## config.mk

```make
export PLATFORM = ihp-sg13g2
export DESIGN_NAME = fft_output_reorder
export DESIGN_NICKNAME = d
export VERILOG_FILES = /design/src/rtl/fft_output_reorder_pkg.sv /design/src/rtl/fft_pingpong_bank.sv /design/src/rtl/fft_output_reorder.sv
export SDC_FILE = /design/constraint.sdc
export NUM_CORES = 2
export LEC_CHECK = 0
export BUFFER_PORTS_ARGS = -buffer_cell sg13g2_buf_1
export CAP_MARGIN = 10
export CELL_PAD_IN_SITES_DETAIL_PLACEMENT = 0
export CELL_PAD_IN_SITES_GLOBAL_PLACEMENT = 1
export CORE_MARGIN = 22
export CORE_UTILIZATION = 55
export DETAILED_ROUTE_END_ITERATION = 8
export GPL_TIMING_DRIVEN = 0
export PLACE_DENSITY_LB_ADDON = 0.1
export SYNTH_ARGS = -nofsm -noshare
export SYNTH_HDL_FRONTEND = slang
export SYNTH_SLANG_ARGS = --single-unit
```

## constraint.sdc

```tcl
create_clock -name clk -period 1.6 [get_ports clk]
set_input_delay 0.24 -clock clk [delete_from_list [all_inputs] [get_ports clk]]
set_output_delay 0.24 -clock clk [all_outputs]
set_load 0.02 [all_outputs]
```

## src/rtl/fft_output_reorder_pkg.sv

```systemverilog
// Shared FFT constants and the radix-4 digit-reverse helper, also used by the
// input commutator.
package fft_output_reorder_pkg;

  localparam int FFT_DATA_W   = 32;
  localparam int FFT_N_POINTS = 16;
  localparam int DIGIT_W      = 2;
  localparam int IDX_W        = 2 * DIGIT_W;

  // Swap the two radix-4 digits of a 4-bit index: 4a+b -> 4b+a.
  function automatic logic [IDX_W-1:0] digit_rev(input logic [IDX_W-1:0] idx);
    return {idx[DIGIT_W-1:0], idx[IDX_W-1:DIGIT_W]};
  endfunction

endpackage

```

## src/rtl/fft_pingpong_bank.sv

```systemverilog
// One 16-entry complex sample bank: synchronous write port, asynchronous read port.
module fft_pingpong_bank
  import fft_output_reorder_pkg::*;
#(
  parameter int DATA_W = FFT_DATA_W
) (
  input  logic                  clk,
  input  logic                  we,
  input  logic [IDX_W-1:0]      waddr,
  input  logic [2*DATA_W-1:0]   wdata,
  input  logic [IDX_W-1:0]      raddr,
  output logic [2*DATA_W-1:0]   rdata
);

  logic [2*DATA_W-1:0] mem [FFT_N_POINTS];

  always_ff @(posedge clk) begin
    if (we) mem[waddr] <= wdata;
  end

  assign rdata = mem[raddr];

endmodule

```

## src/rtl/fft_output_reorder.sv

```systemverilog
// Converts digit-reversed radix-4 FFT output frames into natural bin order
// using two ping-pong banks written with swapped digits and read sequentially.
module fft_output_reorder
  import fft_output_reorder_pkg::*;
#(
  parameter int DATA_W   = FFT_DATA_W,
  parameter int N_POINTS = FFT_N_POINTS
) (
  input  logic                      clk,
  input  logic                      reset,
  input  logic                      in_valid,
  output logic                      in_ready,
  input  logic signed [DATA_W-1:0]  in_real,
  input  logic signed [DATA_W-1:0]  in_im,
  output logic                      out_valid,
  input  logic                      out_ready,
  output logic signed [DATA_W-1:0]  out_real,
  output logic signed [DATA_W-1:0]  out_im,
  output logic [IDX_W-1:0]          out_index,
  output logic                      out_last
);

  localparam logic [IDX_W-1:0] LAST_IDX = IDX_W'(N_POINTS - 1);

  logic [IDX_W-1:0]    wcnt;
  logic [IDX_W-1:0]    rcnt;
  logic                wbank;
  logic                rbank;
  logic [1:0]          full;
  logic                in_fire;
  logic                out_fire;
  logic                in_done;
  logic                out_done;
  logic [1:0]          bank_we;
  logic [2*DATA_W-1:0] bank_rdata [2];
  logic [2*DATA_W-1:0] rd_sel;

  assign in_ready  = ~full[wbank];
  assign out_valid = full[rbank];
  assign in_fire   = in_valid & in_ready;
  assign out_fire  = out_valid & out_ready;
  assign in_done   = in_fire & (wcnt == LAST_IDX);
  assign out_done  = out_fire & (rcnt == LAST_IDX);

  always_ff @(posedge clk or negedge reset) begin
    if (!reset) begin
      wcnt  <= '0;
      rcnt  <= '0;
      wbank <= 1'b0;
      rbank <= 1'b0;
      full  <= '0;
    end else begin
      if (in_fire)  wcnt  <= wcnt + IDX_W'(1);
      if (in_done)  wbank <= ~wbank;
      if (out_fire) rcnt  <= rcnt + IDX_W'(1);
      if (out_done) rbank <= ~rbank;
      // A fill and a drain can finish together; they always target different banks.
      for (int unsigned b = 0; b < 2; b++) begin
        if (in_done && (wbank == 1'(b)))       full[b] <= 1'b1;
        else if (out_done && (rbank == 1'(b))) full[b] <= 1'b0;
      end
    end
  end

  for (genvar g = 0; g < 2; g++) begin : g_bank
    assign bank_we[g] = in_fire & (wbank == 1'(g));

    fft_pingpong_bank #(
      .DATA_W(DATA_W)
    ) u_bank (
      .clk   (clk),
      .we    (bank_we[g]),
      .waddr (digit_rev(wcnt)),
      .wdata ({in_real, in_im}),
      .raddr (rcnt),
      .rdata (bank_rdata[g])
    );
  end

  assign rd_sel    = rbank ? bank_rdata[1] : bank_rdata[0];
  assign out_real  = out_valid ? rd_sel[2*DATA_W-1:DATA_W] : '0;
  assign out_im    = out_valid ? rd_sel[DATA_W-1:0]        : '0;
  assign out_index = rcnt;
  assign out_last  = out_valid & (rcnt == LAST_IDX);

endmodule

```

==> impl_results.md <==
* Global routing usage summed across all routing layers at 16.3%
* DRC violation total after the first TritonRoute iteration at 4,232
* Worst path setup slack after routing at -1.28 ns
* Startpoint kind of the worst setup timing path: flop
* Setup TNS after final layout at -73.36 ns
* Post-Syn Instances at slightly below 6,000
* Total area of multi-input combinational cells at approximately 65,000 µm²
* Count of antenna-violating nets left after detailed routing at 0
* Biggest cell delay along the critical path at 0.77 ns
* Cell Chain, Critical Path: buf_16, buf_8, buf_16, buf_16, buf_16, buf_16, buf_2, mux4_1, nand2b_1, a221oi_1, a21oi_2, buf_8
* Crit. Startpoint: out_index[0]
* Total number of nets in the final design at between 9,000 and 10,000
* Worst EP arrival at 2.64 ns
* Top area cells in the synthesized netlist: dfrbpq_1, mux2_1, mux4_1
* Setup CP Type: flop to output port
* Clock skew after layout at 0.0162 ns
* Top-area cell type share of the netlist area at 57.4%
* Classification of the worst-slack hold path: primary input to flop
* Number of global-route vias before repair at 61,871
* Seq/Total Area, Yosys at between 50 and 60%
* Number of input and output port buffers inserted at 74
* Ratio of cells with drive above 1 in the final layout at approximately 16%
* Sinks on the clock net at 2,060
* DIE AREA at around 370,000 µm²
* Clock tree root driver cell: buf_16
* Maximum fanout along the worst path at 4
* Wire length of the first global-routing pass at 639,000 µm
* Path depth of the worst reg2reg path at 11
* Core Region at 318,000 µm²
* Top cell type by total area after synthesis: dfrbpq_1
* Clock-pin transition on the worst setup and hold timing paths at 0.02 ns
* Share of the clock period used by the worst path at 180%
* Max frequency at 0.347 GHz
* Design Area, Final at about 230,000 µm²
* Die width at 609 µm
* Number of standard-cell rows in the floorplan at 149
* FF-to-FF End: g_bank[0].u_bank.mem[10][7]
* Synth unique cells at 33
* Levels on crit path at 12
* Iteration count of the initial detailed-routing pass at 5
* Growth of design area from synthesis to finish at 28.4%
* Final count of negative-setup-slack endpoints at between 400 and 500
* Total count of max-transition violations in the final report at 0
* Io pins at 139
* Routed wire length per instance at 52.7 µm
* Register-to-register setup slack at -0.13 ns
* Max-cap violations at 0
* Prevailing post-synth register cell: dfrbpq_1
* Reg2Reg Launch Point: wbank
* Leak at 7990 nW
* HPWL Detailed at 381,000 µm
* Total wirelength of the detailed-routed design at 487,000 µm
* Status: complete, but fails checks
* Worst slack at placement at -2.36 ns
* Critical-path top delay cell: a221oi_1
* TritonCTS clock tree: done
* Setup repair after global routing missed its margin: true
* Floorplan die height at 609 µm
* Final core occ at ~71%
* Number of buffers and inverters on the critical path at 8
* Antenna violations before repair at 7
* Number of filler cells placed in the layout at 12,283
* Crit path capture: out_real[8]
* Min cycle time layout at 2.88 ns
* Vias after detailed routing at 59,691
* Pins over their fanout limit at 1
* Global route total overflow at 0
* Slew of the pin with the lowest slew margin at roughly 0.96 ns
* Level count of the clock H-tree at 6
* Latest clock arrival within the worst-skew pair at between 0.4 and 0.5 ns
* Max Buffers Root-to-Sink at 4
* Post-Syn Area at about 180,000 µm²
* Relative slew margins at between 60 and 70%
* Crit path top cell by count: buf_16
* Number of warnings issued by yosys at 1
* Sequential cell area at 101,000 µm²
* Count of unresolved DRC violations after routing at 0
* Yosys reg bits at 2,060
* Final count of hold timing violations at 0
* Final weighted congestion of routability-driven global placement at approximately 0.48
* Pwr per Cell Area at roughly 1000 nW/µm²
* Capturing element type of the critical path: output port
* Detail-routed via count per cell at 6.46
* Pin count of the biggest net entering global routing at 17
* Tap cell count at 0
* Max VDD drop at 44.2 mV
* Kind of cell adding the most delay to the critical path: compound AO/OA/AOI/OAI gates
* Total power after layout at 224 mW
* Number of buffers created by CTS at 339
* Area post-placement at 195,000 µm²
* Critical path data required time at 1.36 ns
* Initial Utilization at 55.2%
* Failing checks: max-fanout violations, negative setup slack
* Syn avg cell area at 29.6 µm²
-- sequential cells by signal, indices dropped and copies added, names as in the netlist --
signal,cells
wbank,1
wcnt,4
g_bank.u_bank.mem,2048
out_index,4
full,2
rbank,1
-- routing by layer --
| layer | part of all wire (%) | routed length (µm) | vias up | GRT usage, % |
|---|---|---|---|---|
| Metal2 | 47 | 227000 | 29003 | 35.7 |
| Metal5 | 0.50 | 2450 | - | 0.372 |
| Metal3 | 48 | 236000 | 1844 | 28.9 |
| Metal4 | 4.4 | 21500 | 79 | 0.784 |
| Metal1 | - | - | 28765 | - |
-- metrics by stage --
| stage | hold slack [ns] | cells |
|---|---|---|
| 3_5_place_dp | 0.308 | 8655 |
| 5_1_grt | 0.0180 | 9232 |
| 3_3_place_gp | 0.306 | 8068 |
| 4_1_cts | 0.00955 | 9076 |
| 6_report | 0.124 | 9233 |
| 2_1_floorplan | 0.297 | 7994 |
-- where the power goes --
| part | internal [mW] | switching (mW) |
|---|---|---|
| combinational | 41.7 | 30.4 |
| sequential | 97.2 | 7.01 |
| clock | 31.4 | 16.4 |
| total | 170 | 53.8 |
-- what timing repair did --
item                                     CTS  global route
pin swaps                                 94            89
hold buffers                              17             0
hold endpoints to repair                  33             0
gates cloned                               0             0
setup buffers                             63           169
resized for setup                        948           739
endpoints found under the setup margin  1811          1845
-- placed cells by master (no fill, tap or decap), types with 5 or more instances in the layout --
cell           count
a21oi_1            6
a21oi_2           17
a221oi_1          58
a22oi_1           48
and2_1             7
buf_1            622
buf_16           601
buf_2            135
buf_4            135
buf_8            423
dfrbpq_1        2054
dfrbpq_2           6
dlygate4sd3_1     17
inv_1              5
mux2_1          2187
mux2_2            16
mux4_1           522
nand2_1           37
nand2_2           46
nand2b_1          69
nor2_1            35
nor2_2            43
nor2b_1            6
nor3_1            11
o21ai_1           26
or2_1             13
tiehi           2048
xnor2_1            6
-- cell type report --
class                           count  area share [%]
Inverter                            7          0.0201
Timing Repair Buffer              904            7.28
Clock buffer                      345            6.93
Tie cell                         2048            6.58
Buffer                            684            5.81
Clock inverter                      1         0.00482
Multi-Input combinational cell   3183            28.7
Antenna cell                        1         0.00241
Sequential cell                  2060            44.7
-- cell usage after synthesis, types with 12 or more instances --
| library cell | instances |
|---|---|
| nand2b_1 | 70 |
| buf_1 | 284 |
| a21oi_1 | 23 |
| or2_1 | 13 |
| dfrbpq_1 | 2060 |
| nand2_1 | 81 |
| o21ai_1 | 26 |
| nor3_1 | 12 |
| buf_16 | 60 |
| mux4_1 | 522 |
| nor2_1 | 47 |
| a22oi_1 | 48 |
| mux2_1 | 2203 |
| buf_2 | 125 |
| buf_8 | 140 |
| nor2_2 | 31 |
| a221oi_1 | 58 |
| buf_4 | 87 |
-- worst register-to-register path, delay by kind of cell (launching register included) --
kind,cells,stage delay [ns]
buffers and inverters,7,0.87
AND/OR/NAND/NOR,3,0.29
multiplexers,1,0.24
flip-flops,1,0.22
-- kinds of logic (layout without fill, tap and decap cells) --
| kind of cell | count (synthesis) | after routing | share of synthesized area [%] |
|---|---|---|---|
| flops | 2060 | 2060 | 57.4 |
| mux | 2725 | 2725 | 34.1 |
| buf+inv | 703 | 1941 | 5.99 |
| other cells | 1 | 2049 | 0.00413 |
| compound gates | 157 | 157 | 1.04 |
| simple gates | 292 | 292 | 1.44 |
| xor+xnor | 9 | 9 | 0.0743 |
-- how the worst min path moves through the flow --
| stage | from | endpoint | slack (ns) | cells past startpoint |
|---|---|---|---|---|
| 2_1_floorplan | g_bank[0].u_bank.mem[3][31] | g_bank[0].u_bank.mem[3][31] | 0.30 | 1 |
| 3_3_place_gp | g_bank[1].u_bank.mem[1][48] | g_bank[1].u_bank.mem[1][48] | 0.31 | 1 |
| 3_5_place_dp | g_bank[1].u_bank.mem[1][18] | g_bank[1].u_bank.mem[1][18] | 0.31 | 1 |
| 4_1_cts | in_real[19] | g_bank[0].u_bank.mem[0][51] | 0.01 | 2 |
| 5_1_grt | in_real[25] | g_bank[0].u_bank.mem[0][57] | 0.02 | 2 |
| 6_report | in_real[24] | g_bank[0].u_bank.mem[0][56] | 0.12 | 2 |
Note: power is estimated with default switching activity, not from simulation.
